[config.mk]
export PLATFORM = ihp-sg13g2
export DESIGN_NAME = spi_engine_cmd_builder
export DESIGN_NICKNAME = d
export VERILOG_FILES = /design/src/rtl/spi_engine_cmd_pkg.sv /design/src/rtl/spi_engine_cmd_chunker.sv /design/src/rtl/spi_engine_cmd_builder.sv
export SDC_FILE = /design/constraint.sdc
export NUM_CORES = 1
export LEC_CHECK = 0
export BUFFER_PORTS_ARGS = -buffer_cell sg13g2_buf_2
export CAP_MARGIN = 10
export CORE_MARGIN = 22
export CORE_UTILIZATION = 30
export DETAILED_ROUTE_END_ITERATION = 16
export SLEW_MARGIN = 10
export SYNTH_ARGS = -nofsm -noshare
export SYNTH_HDL_FRONTEND = slang
export SYNTH_HIERARCHICAL = 1
export SYNTH_SLANG_ARGS = --single-unit
[constraint.sdc]
create_clock -name clk -period 4.4 [get_ports clk]
set_input_delay 0.44 -clock clk [delete_from_list [all_inputs] [get_ports clk]]
set_output_delay 0.44 -clock clk [all_outputs]
set_load 0.05 [all_outputs]
[src/rtl/spi_engine_cmd_pkg.sv]
// Shared opcodes, FSM state and transfer-direction types for the SPI Engine command builder.
// States CFG/PRESCALE exist only when SPI_CMD_BUILDER_CFG_EN is defined.
package spi_engine_cmd_pkg;

    localparam logic [7:0] OP_CS       = 8'h10;
    localparam logic [7:0] OP_CFG      = 8'h21;
    localparam logic [7:0] OP_PRESCALE = 8'h20;
    localparam logic [7:0] OP_DLEN     = 8'h22;
    localparam logic [7:0] OP_SYNC     = 8'h30;
    localparam logic [7:0] OP_SLEEP    = 8'h31;
    localparam logic [7:0] OP_WR       = 8'h01;
    localparam logic [7:0] OP_RD       = 8'h02;
    localparam logic [7:0] OP_WRD      = 8'h03;

    typedef enum logic [3:0] {
        ST_IDLE,
`ifdef SPI_CMD_BUILDER_CFG_EN
        ST_CFG,
        ST_PRESCALE,
`endif
        ST_DLEN,
        ST_CS_ON,
        ST_XFER,
        ST_SLEEP,
        ST_CS_OFF,
        ST_SYNC
    } state_t;

    typedef enum logic [1:0] {
        DIR_NONE = 2'b00,
        DIR_WR   = 2'b01,
        DIR_RD   = 2'b10,
        DIR_WRD  = 2'b11
    } dir_t;

    function automatic logic [7:0] xfer_opcode(input dir_t dir);
        logic [7:0] op;
        op = 8'h00;
        case (dir)
            DIR_WR:  op = OP_WR;
            DIR_RD:  op = OP_RD;
            DIR_WRD: op = OP_WRD;
            default: op = 8'h00;
        endcase
        return op;
    endfunction

endpackage

[src/rtl/spi_engine_cmd_chunker.sv]
// Remaining-word counter: splits a transfer into chunks of at most 256 words and
// reports the current chunk's n-1, the chunk after it, and whether the current one is last.
module spi_engine_cmd_chunker #(
    parameter int WORDS_W = 12
) (
    input  logic               clk,
    input  logic               load,
    input  logic [WORDS_W-1:0] load_words,
    input  logic               advance,
    output logic [7:0]         chunk_m1,
    output logic               last,
    output logic [7:0]         nxt_chunk_m1
);

    logic [WORDS_W-1:0] rem_q;
    logic [WORDS_W-1:0] rem_d;
    logic [31:0]        rem_w;
    logic [31:0]        nxt_w;

    always_comb begin
        rem_w        = 32'(rem_q);
        nxt_w        = rem_w - 32'd256;
        last         = (rem_w <= 32'd256);
        chunk_m1     = last ? 8'(rem_w - 32'd1) : 8'hFF;
        // Only consumed when the current chunk is not the last, so nxt_w never underflows there.
        nxt_chunk_m1 = (nxt_w <= 32'd256) ? 8'(nxt_w - 32'd1) : 8'hFF;
        rem_d        = rem_q;
        if (load) begin
            rem_d = load_words;
        end else if (advance) begin
            rem_d = WORDS_W'(nxt_w);
        end
    end

    always_ff @(posedge clk) begin
        rem_q <= rem_d;
    end

endmodule

[src/rtl/spi_engine_cmd_builder.sv]
// Expands one transfer request into an SPI Engine instruction stream with registered outputs.
// Define SPI_CMD_BUILDER_CFG_EN to add the CFG/PRESCALE prologue and its cfg_* ports.
module spi_engine_cmd_builder
    import spi_engine_cmd_pkg::*;
#(
    parameter int NUM_OF_CS = 1,
    parameter int WORDS_W   = 12
) (
    input  logic               clk,
    input  logic               reset,
    input  logic               req_valid,
    output logic               req_ready,
    input  logic [2:0]         req_cs_sel,
    input  logic [1:0]         req_dir,
    input  logic [WORDS_W-1:0] req_words,
    input  logic [7:0]         req_dlength,
    input  logic [1:0]         req_cs_delay,
    input  logic [7:0]         req_sleep,
    input  logic [7:0]         req_sync_id,
`ifdef SPI_CMD_BUILDER_CFG_EN
    input  logic               cfg_cpol,
    input  logic               cfg_cpha,
    input  logic               cfg_three_wire,
    input  logic               cfg_sdo_idle,
    input  logic [7:0]         cfg_prescale,
`endif
    output logic               cmd_valid,
    input  logic               cmd_ready,
    output logic [15:0]        cmd_data,
    output logic               busy
);

    state_t             state_q, state_d;
    logic               ready_q, ready_d;
    logic               cmd_valid_q, cmd_valid_d;
    logic [15:0]        cmd_data_q, cmd_data_d;
    logic [7:0]         cache_q, cache_d;
    logic               cache_vld_q, cache_vld_d;

    logic [2:0]         sel_q;
    dir_t               dir_q;
    logic [WORDS_W-1:0] words_q;
    logic [7:0]         dlen_q, sleep_q, id_q;
    logic [1:0]         delay_q;
`ifdef SPI_CMD_BUILDER_CFG_EN
    logic [7:0]         prescale_q;
`endif

    logic               accept, hs;
    logic [2:0]         f_sel;
    dir_t               f_dir;
    logic [WORDS_W-1:0] f_words;
    logic [7:0]         f_dlen, f_sleep, f_id;
    logic [1:0]         f_delay;
    logic               cs_ok, need_dlen, do_xfer;
    state_t             after_pre, after_cs, after_xfer;
    logic [7:0]         chunk_m1, nxt_chunk_m1;
    logic               chunk_last, chunk_adv;

    spi_engine_cmd_chunker #(.WORDS_W(WORDS_W)) u_chunker (
        .clk          (clk),
        .load         (accept),
        .load_words   (req_words),
        .advance      (chunk_adv),
        .chunk_m1     (chunk_m1),
        .last         (chunk_last),
        .nxt_chunk_m1 (nxt_chunk_m1)
    );

    always_comb begin
        accept    = req_valid && ready_q;
        hs        = cmd_valid_q && cmd_ready;
        chunk_adv = (state_q == ST_XFER) && hs;

        // Skip decisions are made on the accept cycle too, so read the request directly then.
        f_sel   = accept ? req_cs_sel          : sel_q;
        f_dir   = accept ? dir_t'(req_dir)     : dir_q;
        f_words = accept ? req_words           : words_q;
        f_dlen  = accept ? req_dlength         : dlen_q;
        f_delay = accept ? req_cs_delay        : delay_q;
        f_sleep = accept ? req_sleep           : sleep_q;
        f_id    = accept ? req_sync_id         : id_q;

        cs_ok      = (int'(f_sel) < NUM_OF_CS);
        need_dlen  = cs_ok && (f_dir != DIR_NONE) && (!cache_vld_q || (f_dlen != cache_q));
        do_xfer    = cs_ok && (f_dir != DIR_NONE) && (f_words != '0);
        after_xfer = (f_sleep != 8'd0) ? ST_SLEEP : ST_CS_OFF;
        after_cs   = do_xfer ? ST_XFER : after_xfer;
        after_pre  = need_dlen ? ST_DLEN : (cs_ok ? ST_CS_ON : ST_SYNC);

        state_d = state_q;
        case (state_q)
            ST_IDLE: begin
                if (accept) begin
`ifdef SPI_CMD_BUILDER_CFG_EN
                    state_d = ST_CFG;
`else
                    state_d = after_pre;
`endif
                end
            end
`ifdef SPI_CMD_BUILDER_CFG_EN
            ST_CFG:      if (hs) state_d = ST_PRESCALE;
            ST_PRESCALE: if (hs) state_d = after_pre;
`endif
            ST_DLEN:     if (hs) state_d = ST_CS_ON;
            ST_CS_ON:    if (hs) state_d = after_cs;
            ST_XFER:     if (hs) state_d = chunk_last ? after_xfer : ST_XFER;
            ST_SLEEP:    if (hs) state_d = ST_CS_OFF;
            ST_CS_OFF:   if (hs) state_d = ST_SYNC;
            ST_SYNC:     if (hs) state_d = ST_IDLE;
            default:     state_d = ST_IDLE;
        endcase

        // Load the next word on the same edge the current one is taken, keeping the stream bubble-free.
        cmd_valid_d = cmd_valid_q;
        cmd_data_d  = cmd_data_q;
        if (accept || hs) begin
            cmd_valid_d = (state_d != ST_IDLE);
            case (state_d)
`ifdef SPI_CMD_BUILDER_CFG_EN
                ST_CFG:      cmd_data_d = {OP_CFG, 4'b0000, cfg_sdo_idle, cfg_three_wire,
                                           cfg_cpol, cfg_cpha};
                ST_PRESCALE: cmd_data_d = {OP_PRESCALE, prescale_q};
`endif
                ST_DLEN:     cmd_data_d = {OP_DLEN, f_dlen};
                ST_CS_ON:    cmd_data_d = {OP_CS[7:2], f_delay, ~(8'd1 << f_sel)};
                ST_XFER:     cmd_data_d = {xfer_opcode(f_dir),
                                           (state_q == ST_XFER) ? nxt_chunk_m1 : chunk_m1};
                ST_SLEEP:    cmd_data_d = {OP_SLEEP, f_sleep};
                ST_CS_OFF:   cmd_data_d = {OP_CS[7:2], f_delay, 8'hFF};
                ST_SYNC:     cmd_data_d = {OP_SYNC, f_id};
                default:     cmd_data_d = cmd_data_q;
            endcase
        end

        cache_d     = cache_q;
        cache_vld_d = cache_vld_q;
        if ((state_q == ST_DLEN) && hs) begin
            cache_d     = dlen_q;
            cache_vld_d = 1'b1;
        end

        ready_d = (state_d == ST_IDLE);
    end

    always_ff @(posedge clk) begin
        if (reset) begin
            state_q     <= ST_IDLE;
            ready_q     <= 1'b0;
            cmd_valid_q <= 1'b0;
            cmd_data_q  <= 16'h0000;
            cache_vld_q <= 1'b0;
        end else begin
            state_q     <= state_d;
            ready_q     <= ready_d;
            cmd_valid_q <= cmd_valid_d;
            cmd_data_q  <= cmd_data_d;
            cache_vld_q <= cache_vld_d;
        end
    end

    always_ff @(posedge clk) begin
        cache_q <= cache_d;
        if (accept) begin
            sel_q   <= req_cs_sel;
            dir_q   <= dir_t'(req_dir);
            words_q <= req_words;
            dlen_q  <= req_dlength;
            delay_q <= req_cs_delay;
            sleep_q <= req_sleep;
            id_q    <= req_sync_id;
`ifdef SPI_CMD_BUILDER_CFG_EN
            prescale_q <= cfg_prescale;
`endif
        end
    end

    assign req_ready = ready_q;
    assign cmd_valid = cmd_valid_q;
    assign cmd_data  = cmd_data_q;
    assign busy      = (state_q != ST_IDLE);

endmodule

==> impl_metrics.py, run 1 <==
metrics = {
    "run_status": {
        "status": "finished with violations",
        "violations": "fanout limit",
    },
    "grt": {
        "grt_pass1_wl_mm": 26.2,
        "gr-total-overflow": 0,
        "antenna_found_initial": 0,
        "globalRouteTotalUtil": 0.0540,
        "grt_pass1_vias": 3824,
        "grt_max_degree": 17,
    },
    "clock_network": {
        "cts_setup_buffers": 0,
        "cts.sinks": 81,
        "worstSkewPairLatency_ns": 0.30,
        "post_cts_resized": 0,
        "cts_tree": "built",
        "cts_max_level": 4,
        "path_clk_slew_ns": 0.03,
        "cts_buffers": 17,
        "ctsHoldBuffers": 0,
        "cts_root_buf": "buf_8",
        "clockBufferDepth": 2,
    },
    "floorplan": {
        "row_count": 43,
        "fp.coreArea_mm2": 0.0270,
        "ioPinCount": 66,
        "well_tap_count": 0,
        "start_util": 0.308,
        "design.die.area_mm2": 0.0443,
        "die_x_um": 210,
        "fp.dieH_um": 210,
    },
    "worst_setup_path": {
        "critPathArrivalTime_ns": 2.79,
        "crit-reg2reg-launch": "u_chunker/rem_q[0]$_DFFE_PP_",
        "crit_path_end_kind": "flip-flop",
        "critPathLaunchType": "flip-flop",
        "critical_path_peak_fanout": 8,
        "r2r_end": "cmd_data[8]$_SDFFE_PP0P_",
        "r2r.worst_path.cells": 13,
        "worstSetupPathType": "reg2reg",
        "cp_num_buf_inv": 3,
        "required_ns": 4.58,
        "critPathMaxStageDelay_ns": 0.35,
        "cp_slowest_cell": "o21ai_1",
        "cp_top_family": "simple AND/OR/NAND/NOR gates",
        "path_common_cell": "buf_1",
        "path_cells": "or4_1, nand2b_1, o21ai_1, nand3_1, nor2_1, a221oi_1, nand2_2, buf_1, buf_1, buf_1, xnor2_1, a221oi_1, nor2_1",
        "r2r_slack_ns": 1.79,
    },
    "placement": {
        "gp_congestion": 0.499,
        "port_buffers": 61,
        "placed_cell_area_mm2": 0.00923,
        "hpwl_mm": 14.2,
    },
    "final_layout": {
        "diodes": 0,
        "drive_above_1_share": 0.142,
        "mostFrequentLayoutCells": "dfrbpq_1 (81), tiehi (81), mux2_1 (64)",
        "fin_area_mm2": 0.0101,
        "num-fill-cells": 1748,
        "nets": 668,
        "area_growth_pct": 21.1,
    },
    "synthesis": {
        "syn_inst": 466,
        "ys_seq_area_frac": 0.478,
        "mappedNetlistArea_mm2": 0.00831,
        "ys_seq_elements": 81,
        "syn_avg_cell_area_um2": 17.8,
        "synth_cell_type_count": 38,
        "yosys_warnings": 4,
    },
    "drt": {
        "routed_wl_mm": 17.3,
        "drc": 0,
        "detail_route.vias_per_cell": 5.71,
        "dr.pass1.iters": 4,
        "wl_per_cell_um": 27.3,
        "ant_nets": 0,
        "dr_total_vias": 3623,
        "dr.first_iter.drc_count": 207,
    },
    "hold_path": {
        "hold_depth": 2,
        "hp-start": "dlen_q[3]$_DFF_P_",
        "holdPathEnd": "cache_q[3]$_DFFE_PP_",
        "hold_path.class": "reg2reg",
    },
    "power": {
        "p_leak_nw": 1110,
        "power.density_mw_per_mm2": 327,
        "ir_worst_vdd_v": 0.00392,
    },
    "timing": {
        "fin_worst_skew_ns": 0.00223,
        "relSlewSlack": 0.738,
        "hold_viol_final": 0,
        "rsz0062_at_grt": "no",
        "drv_fanout": 1,
        "setup_tns_ns": 0,
        "fmax_mhz": 383,
        "post-route-min-period_ns": 2.61,
        "slew_viol_final": 0,
        "setup_viol": 0,
        "period_share": 0.594,
        "tightest_slew_ns": 0.656,
    },
    "job": {
        "drv_cap": 0,
    },
}
kinds of logic after synthesis:
group                     after synthesis  synth area share
and+or+nand+nor                       146             0.164
other                                   3           0.00262
muxes                                  65             0.142
xor gates and xnor gates               11            0.0192
AOI/OAI and AO/OA                     101             0.126
buffers and inverters                  59            0.0679
DFF                                    81             0.478
metrics by stage:
step	instances	setup slack [ns]	hold WS [ns]	utilization	total power, mW
floorplan	548	2.35	0.263	-	2.29
global placement	602	1.85	0.279	0.342	2.49
detailed placement	602	1.77	0.289	0.342	2.49
CTS	634	1.84	0.289	0.373	3.31
global route	634	1.60	0.305	0.373	3.46
finish	634	1.79	0.296	0.373	3.29
worst reg2reg max path, stage by stage (launching register included):
cell	delay (ns)
dfrbpq_1	0.23
or4_1	0.30
nand2b_1	0.13
o21ai_1	0.35
nand3_1	0.25
nor2_1	0.09
a221oi_1	0.15
nand2_2	0.14
buf_1	0.14
buf_1	0.16
buf_1	0.20
xnor2_1	0.12
a221oi_1	0.17
nor2_1	0.06
worst max-delay path by stage:
| stage | depth (start not counted) | startpoint | slack, ns | to |
|---|---|---|---|---|
| global placement | 13 | req_valid | 1.85 | cmd_data[9]$_SDFFE_PP0P_ |
| finish | 13 | u_chunker/rem_q[0]$_DFFE_PP_ | 1.79 | cmd_data[8]$_SDFFE_PP0P_ |
| CTS | 13 | u_chunker/rem_q[0]$_DFFE_PP_ | 1.84 | cmd_data[8]$_SDFFE_PP0P_ |
| detailed placement | 13 | req_valid | 1.77 | cmd_data[8]$_SDFFE_PP0P_ |
| floorplan | 10 | req_valid | 2.35 | u_chunker/rem_q[4]$_DFFE_PP_ |
| global route | 14 | u_chunker/rem_q[0]$_DFFE_PP_ | 1.60 | cmd_data[1]$_SDFFE_PP0P_ |
Yosys cell counts (all sizes together):
master,number,area (µm²)
buf,34,423
nor2b,6,54.4
mux2,65,1180
a21o,11,140
xor2,3,43.5
and2,8,72.6
or2,3,27.2
a21oi,32,301
nand3,7,63.5
inv,25,142
tiehi,2,14.5
nor2,25,189
and4,2,29.0
nor4,18,207
or3,3,38.1
nand2,38,287
nand4,7,76.2
a221oi,13,189
o21ai,39,354
dfrbpq,81,3970
nor3,7,63.5
xnor2,8,116
and3,5,63.5
a22oi,6,65.1
nand2b,8,72.6
tielo,1,7.26
nand3b,5,63.5
or4,4,58.1
per-layer routing:
metal   global-route usage  routed length (µm)
Metal3              0.0841                7240
Metal4                   0                 547
Metal2               0.138                9540
Metal5                   0                   0
final cells by class:
cell class	instances	area (µm²)	area share
Multi-Input combinational cell	323	3750	0.373
Inverter	25	142	0.0141
Tie cell	85	617	0.0613
Clock inverter	15	81.6	0.00812
Clock buffer	17	749	0.0745
Timing Repair Buffer	88	749	0.0745
Sequential cell	81	3970	0.394
state kept, by name, summed over array words and instances, names as in the netlist:
| name | flops |
|---|---|
| req_ready | 1 |
| state_q | 3 |
| cache_vld_q | 1 |
| dir_q | 2 |
| cache_q | 8 |
| sel_q | 3 |
| words_q | 12 |
| cmd_valid | 1 |
| cmd_data | 12 |
| delay_q | 2 |
| dlen_q | 8 |
| sleep_q | 8 |
| u_chunker/rem_q | 12 |
| id_q | 8 |
power by group:
part	internal, mW	switching [mW]	total (mW)
clock network	0.554	0.247	0.802
registers	1.40	0.137	1.54
logic	0.418	0.525	0.943
Note: power is estimated with default switching activity, not from simulation.
==> inputs of run 2 (changes only) <==
- ABC_AREA: default -> 1
- clock period: 4.4 -> 2.61 ns (I/O delays scaled with it)
==> run 2 against run 1 <==
The flow still finishes with violations (fanout limit). Core utilization shrank 0.20 points. Clock skew grew 0.025 ns. Global-route usage grew 0.084 points. Power grew 74%. Sequential share of layout area shrank 3.2 points. Count of clock-buffer cells in the layout is the same. Synthesized cell count grew 44%. Maximum frequency grew 16%.
==> impl_metrics.py, run 2 <==
metrics = {
    "run_status": {
        "status": "finished with violations",
        "violations": "fanout limit",
    },
    "worst_setup_path": {
        "cp_num_buf_inv": 3,
        "critical_path_peak_fanout": 8,
        "path_cells": "buf_1, buf_1, nand3_1, nand2_1, nand2_1, nand2_1, nand2_1, nor2b_1, nand3_1, nand2_1, nand2_1, nand2b_2, nor2_2, nand2_2, nand2_2, buf_4, nor2_1, nor2b_1, nor2b_1",
        "critPathMaxStageDelay_ns": 0.21,
        "critPathArrivalTime_ns": 2.45,
        "cp_top_family": "simple AND/OR/NAND/NOR gates",
        "critPathLaunchType": "flip-flop",
        "path_common_cell": "nand2_1",
        "crit_path_end_kind": "flip-flop",
        "worstSetupPathType": "reg2reg",
        "required_ns": 2.80,
        "cp_slowest_cell": "buf_1",
    },
    "synthesis": {
        "syn_inst": 670,
        "synth_flop_cell": "dfrbpq_1",
        "yosysTopAreaCellShare": 0.436,
        "synth_cell_type_count": 34,
        "ys_seq_elements": 81,
        "yosys_warnings": 4,
        "ys_top_cells_by_count": "nand2_1 (131), inv_1 (93), dfrbpq_1 (81), nand3_1 (73), nor2_1 (62)",
        "syn_avg_cell_area_um2": 13.6,
        "mappedNetlistArea_mm2": 0.00909,
        "synth.area.top_cells": "dfrbpq_1 (44%), nand2_1 (10%), nand3_1 (7.3%)",
        "synth_top_area_cell": "dfrbpq_1",
        "ys_seq_area_frac": 0.436,
        "synth.most_common_cell": "nand2_1",
    },
    "drt": {
        "wl_per_cell_um": 22.1,
        "metal3_wirelength_mm": 8.16,
        "dr.first_iter.drc_count": 191,
        "ant_nets": 0,
        "metal4_length_um": 548,
        "metal2_length_mm": 10.2,
        "dr_total_vias": 4453,
        "dr.pass1.iters": 4,
        "detail_route.vias_per_cell": 5.21,
        "routed_wl_mm": 18.9,
        "drc": 0,
    },
    "floorplan": {
        "fp.dieH_um": 218,
        "design.die.area_mm2": 0.0476,
        "start_util": 0.308,
        "row_count": 45,
        "well_tap_count": 0,
        "fp.coreArea_mm2": 0.0296,
        "ioPinCount": 66,
        "die_x_um": 218,
    },
    "power": {
        "p_seq_frac": 0.428,
        "power_frac_comb": 0.334,
        "p_sw_frac": 0.312,
        "p_sw_mw": 1.79,
        "ir_worst_vdd_v": 0.0109,
        "p_int_mw": 3.94,
        "p_clk_frac": 0.238,
        "total_power_mw": 5.73,
        "power.density_mw_per_mm2": 523,
        "p_leak_nw": 1200,
    },
    "final_layout": {
        "drive_above_1_share": 0.142,
        "diodes": 0,
        "final_cells": 855,
        "area_growth_pct": 20.5,
        "postLayoutCoreUtil": 0.371,
        "mostFrequentLayoutCells": "nand2_1 (131), inv_1 (108), dfrbpq_1 (81), tiehi (81), nand3_1 (73)",
        "final_common_cell": "nand2_1",
        "nets": 889,
        "fin_area_mm2": 0.0110,
    },
    "clock_network": {
        "cts_buffers": 17,
        "cts_tree": "built",
        "clockBufferDepth": 2,
        "cts_setup_buffers": 0,
        "cts_root_buf": "buf_8",
        "post_cts_resized": 0,
        "path_clk_slew_ns": 0.03,
        "worstSkewPairLatency_ns": 0.31,
        "ctsHoldBuffers": 0,
        "cts_max_level": 4,
        "cts.sinks": 81,
    },
    "timing": {
        "tightest_slew_ns": 0.231,
        "period_share": 0.864,
        "fin_worst_skew_ns": 0.0275,
        "whs_ns": 0.136,
        "rsz0062_at_grt": "no",
        "post-route-min-period_ns": 2.25,
        "setup_viol": 0,
        "fmax_mhz": 444,
        "hold_viol_final": 0,
        "worst_slack_ns": 0.356,
        "setup_tns_ns": 0,
        "slew_viol_final": 0,
        "relSlewSlack": 0.908,
        "drv_fanout": 1,
    },
    "grt": {
        "grt_pass1_wl_mm": 29.0,
        "grt_pass1_vias": 4574,
        "grt_max_degree": 17,
        "globalRouteTotalUtil": 0.0549,
        "antenna_found_initial": 0,
        "gr-total-overflow": 0,
    },
    "job": {
        "drv_cap": 0,
    },
    "hold_path": {
        "hold_path.class": "in2reg",
    },
    "placement": {
        "port_buffers": 61,
        "hpwl_mm": 15.6,
        "placed_cells": 823,
        "dp_slack_ns": 0.154,
        "gp_congestion": 0.491,
        "placed_cell_area_mm2": 0.0101,
    },
}
## run 2: changes by cell type in the layout (fill, tap and decap cells not counted), moves of 26 or more
cell      before  now
nand2b_1       8   34
mux2_1        64    9
nand3_1        7   73
inv_1         39  108
nor2_1        23   62
nand2_1       35  131
## run 2: cells by family (layout without fill, tap and decap cells)
logic type / Yosys count / after routing / share of synthesized area
compound gates: 70 / 70 / 0.0774
xor+xnor: 10 / 10 / 0.0160
buf+inv: 123 / 226 / 0.104
flops: 81 / 81 / 0.436
mux: 10 / 10 / 0.0202
other cells: 3 / 85 / 0.00239
simple gates: 373 / 373 / 0.344
## run 2: cell type report
| type | count | area, µm² |
|---|---|---|
| clock inverter | 15 | 81.6 |
| inverter | 94 | 517 |
| fill | 1974 | 18600 |
| tie | 85 | 617 |
| clock buffer | 17 | 749 |
| timing repair buffer | 100 | 862 |
| multi-input combinational | 463 | 4160 |
| sequential | 81 | 3970 |
## run 2: power by group through the flow
stage	Combinational (mW)	Sequential (mW)	Clock, mW
final	1.91	2.45	1.36
after detailed placement	1.91	2.47	0
after CTS	1.92	2.46	1.39
after floorplan	1.39	2.53	0
after global placement	1.90	2.47	0
after global routing	2.15	2.49	1.45
## run 2: routing by layer
layer,GRT usage,vias up,share of wire
Metal1,-,2443,-
Metal2,0.136,1900,0.54
Metal3,0.0883,108,0.43
Metal4,0,2,0.029
Metal5,0.000291,-,0.0016
## run 2: worst reg2reg max path, delay by kind of cell, from the launching register on
| family | cells | stage delay, ns |
|---|---|---|
| buffers and inverters | 3 | 0.53 |
| and+or+nand+nor | 16 | 1.45 |
| DFF | 1 | 0.19 |
## run 2: worst paths after layout
path	from	endpoint	slack, ns	cells past startpoint
min	req_words[5]	u_chunker/rem_q[5]$_DFFE_PP_	0.14	3
max	req_ready$_SDFF_PP0_	cmd_data[0]$_SDFFE_PP0P_	0.36	19
min reg2reg	dlen_q[6]$_DFF_P_	cache_q[6]$_DFFE_PP_	0.28	2
max reg2reg	req_ready$_SDFF_PP0_	cmd_data[0]$_SDFFE_PP0P_	0.36	19
==> inputs of run 3 (changes only) <==
- CORE_ASPECT_RATIO: default -> 0.7
==> run 3 against run 2 <==
The run still ends with fanout limit unresolved. Non-clock buffer count fell by 2. Cell count fell by 0.23%. Register-to-register slack got worse by 0.11 ns. Die area rose by 0.51%. Worst hold slack got worse by 0.0043 ns. First-iteration DRC count fell by 17%. Power rose by 0.70%. Maximum frequency fell by 4.5%. Largest power group unchanged. Highest routed layer unchanged.
==> impl_metrics.py, run 3 (synthesis results as in run 2) <==
metrics = {
    "run_status": {
        "status": "finished with violations",
        "violations": "fanout limit",
    },
    "drt": {
        "ant_nets": 0,
        "dr.pass1.iters": 4,
        "detail_route.vias_per_cell": 5.20,
        "dr_total_vias": 4433,
        "routed_wl_mm": 19.2,
        "wl_per_cell_um": 22.5,
        "dr.first_iter.drc_count": 159,
        "drc": 0,
    },
    "clock_network": {
        "cts_buffers": 17,
        "cts.sinks": 81,
        "path_clk_slew_ns": 0.03,
        "cts_root_buf": "buf_8",
        "ctsHoldBuffers": 0,
        "cts_max_level": 4,
        "worstSkewPairLatency_ns": 0.30,
        "cts_tree": "built",
        "cts_setup_buffers": 0,
        "clockBufferDepth": 2,
        "post_cts_resized": 0,
    },
    "timing": {
        "rsz0062_at_grt": "no",
        "fin_worst_skew_ns": 0.0127,
        "period_share": 0.905,
        "hold_viol_final": 0,
        "post-route-min-period_ns": 2.36,
        "relSlewSlack": 0.877,
        "slew_viol_final": 0,
        "setup_tns_ns": 0,
        "tightest_slew_ns": 0.307,
        "drv_fanout": 1,
        "setup_viol": 0,
        "fmax_mhz": 424,
    },
    "grt": {
        "gr-total-overflow": 0,
        "grt_pass1_vias": 4649,
        "antenna_found_initial": 0,
        "grt_pass1_wl_mm": 29.7,
        "grt_max_degree": 17,
        "globalRouteTotalUtil": 0.0549,
    },
    "worst_setup_path": {
        "critPathLaunchType": "flip-flop",
        "worstSetupPathType": "reg2reg",
        "required_ns": 2.78,
        "critPathArrivalTime_ns": 2.53,
        "critical_path_peak_fanout": 8,
        "crit_path_end_kind": "flip-flop",
    },
    "final_layout": {
        "num-fill-cells": 1989,
        "nets": 887,
        "area_growth_pct": 20.3,
        "multiInputGateArea_mm2": 0.00416,
        "mostFrequentLayoutCells": "nand2_1 (131), inv_1 (108), dfrbpq_1 (81), tiehi (81), nand3_1 (73)",
        "drive_above_1_share": 0.145,
        "fin_area_mm2": 0.0109,
        "seq_area_mm2": 0.00397,
        "diodes": 0,
        "final_common_cell": "nand2_1",
    },
    "placement": {
        "port_buffers": 61,
        "hpwl_mm": 15.8,
        "placed_cell_area_mm2": 0.0101,
        "gp_congestion": 0.506,
    },
    "floorplan": {
        "fp.dieH_um": 190,
        "fp.coreArea_mm2": 0.0299,
        "well_tap_count": 0,
        "die_x_um": 252,
        "design.die.area_mm2": 0.0478,
        "start_util": 0.305,
        "row_count": 38,
        "ioPinCount": 66,
    },
    "job": {
        "drv_cap": 0,
    },
    "power": {
        "p_leak_nw": 1220,
        "ir_worst_vdd_v": 0.0114,
        "total_power_mw": 5.77,
        "power.density_mw_per_mm2": 527,
    },
    "hold_path": {
        "hold_path.class": "in2reg",
    },
}
==> run 3: changes by cell type in the layout (fill, tap and decap cells not counted) <==
| cell | before | now |
|---|---|---|
| buf_4 | 1 | 0 |
| buf_2 | 62 | 66 |
| buf_1 | 36 | 31 |
==> run 3: area by class of cell <==
cell class,count,share of cell area
Clock buffer,17,0.0685
Clock inverter,15,0.00746
Inverter,94,0.0473
Multi-Input combinational cell,463,0.380
Sequential cell,81,0.363
Tie cell,85,0.0564
Timing Repair Buffer,98,0.0774
==> run 3: metrics by stage <==
stage	util	setup WS, ns	hold slack (ns)	cells
after CTS	0.366	0.285	0.114	853
after global routing	0.366	0.00564	0.133	853
final	0.366	0.249	0.132	853
after global placement	0.339	0.232	0.276	821
after floorplan	-	0.807	0.268	752
after detailed placement	0.339	0.189	0.277	821
==> run 3: final timing paths <==
path / startpoint / endpoint / slack [ns] / depth (start not counted)
worst max register to register: req_ready$_SDFF_PP0_ / cmd_data[9]$_SDFFE_PP0P_ / 0.25 / 13
worst min-delay path: req_words[6] / u_chunker/rem_q[6]$_DFFE_PP_ / 0.13 / 3
worst min register to register: dlen_q[0]$_DFF_P_ / cache_q[0]$_DFFE_PP_ / 0.28 / 2
worst max-delay path: req_ready$_SDFF_PP0_ / cmd_data[9]$_SDFFE_PP0P_ / 0.25 / 13
==> run 3: power by group <==
group          internal [mW]  switching, mW  total, mW
Combinational          0.678           1.25       1.93
Clock                  0.934          0.438       1.37
Sequential              2.32          0.147       2.47
==> run 3: critical path: stages, from the launching register on <==
cell	delay, ns
dfrbpq_1	0.25
nand2_2	0.20
buf_1	0.19
o21ai_1	0.25
nor2_2	0.10
nor3_2	0.14
nand3_1	0.18
nand2_2	0.08
nand2b_2	0.12
buf_1	0.19
nand2_2	0.17
o21ai_1	0.22
nand2_1	0.09
a21oi_1	0.07
==> run 3: metal layers <==
metal	GRT usage	vias to the layer above	wire length, µm
Metal2	0.114	1942	8880
Metal4	0	2	293
Metal3	0.106	54	10000
Metal5	0	-	12
Metal1	-	2435	-
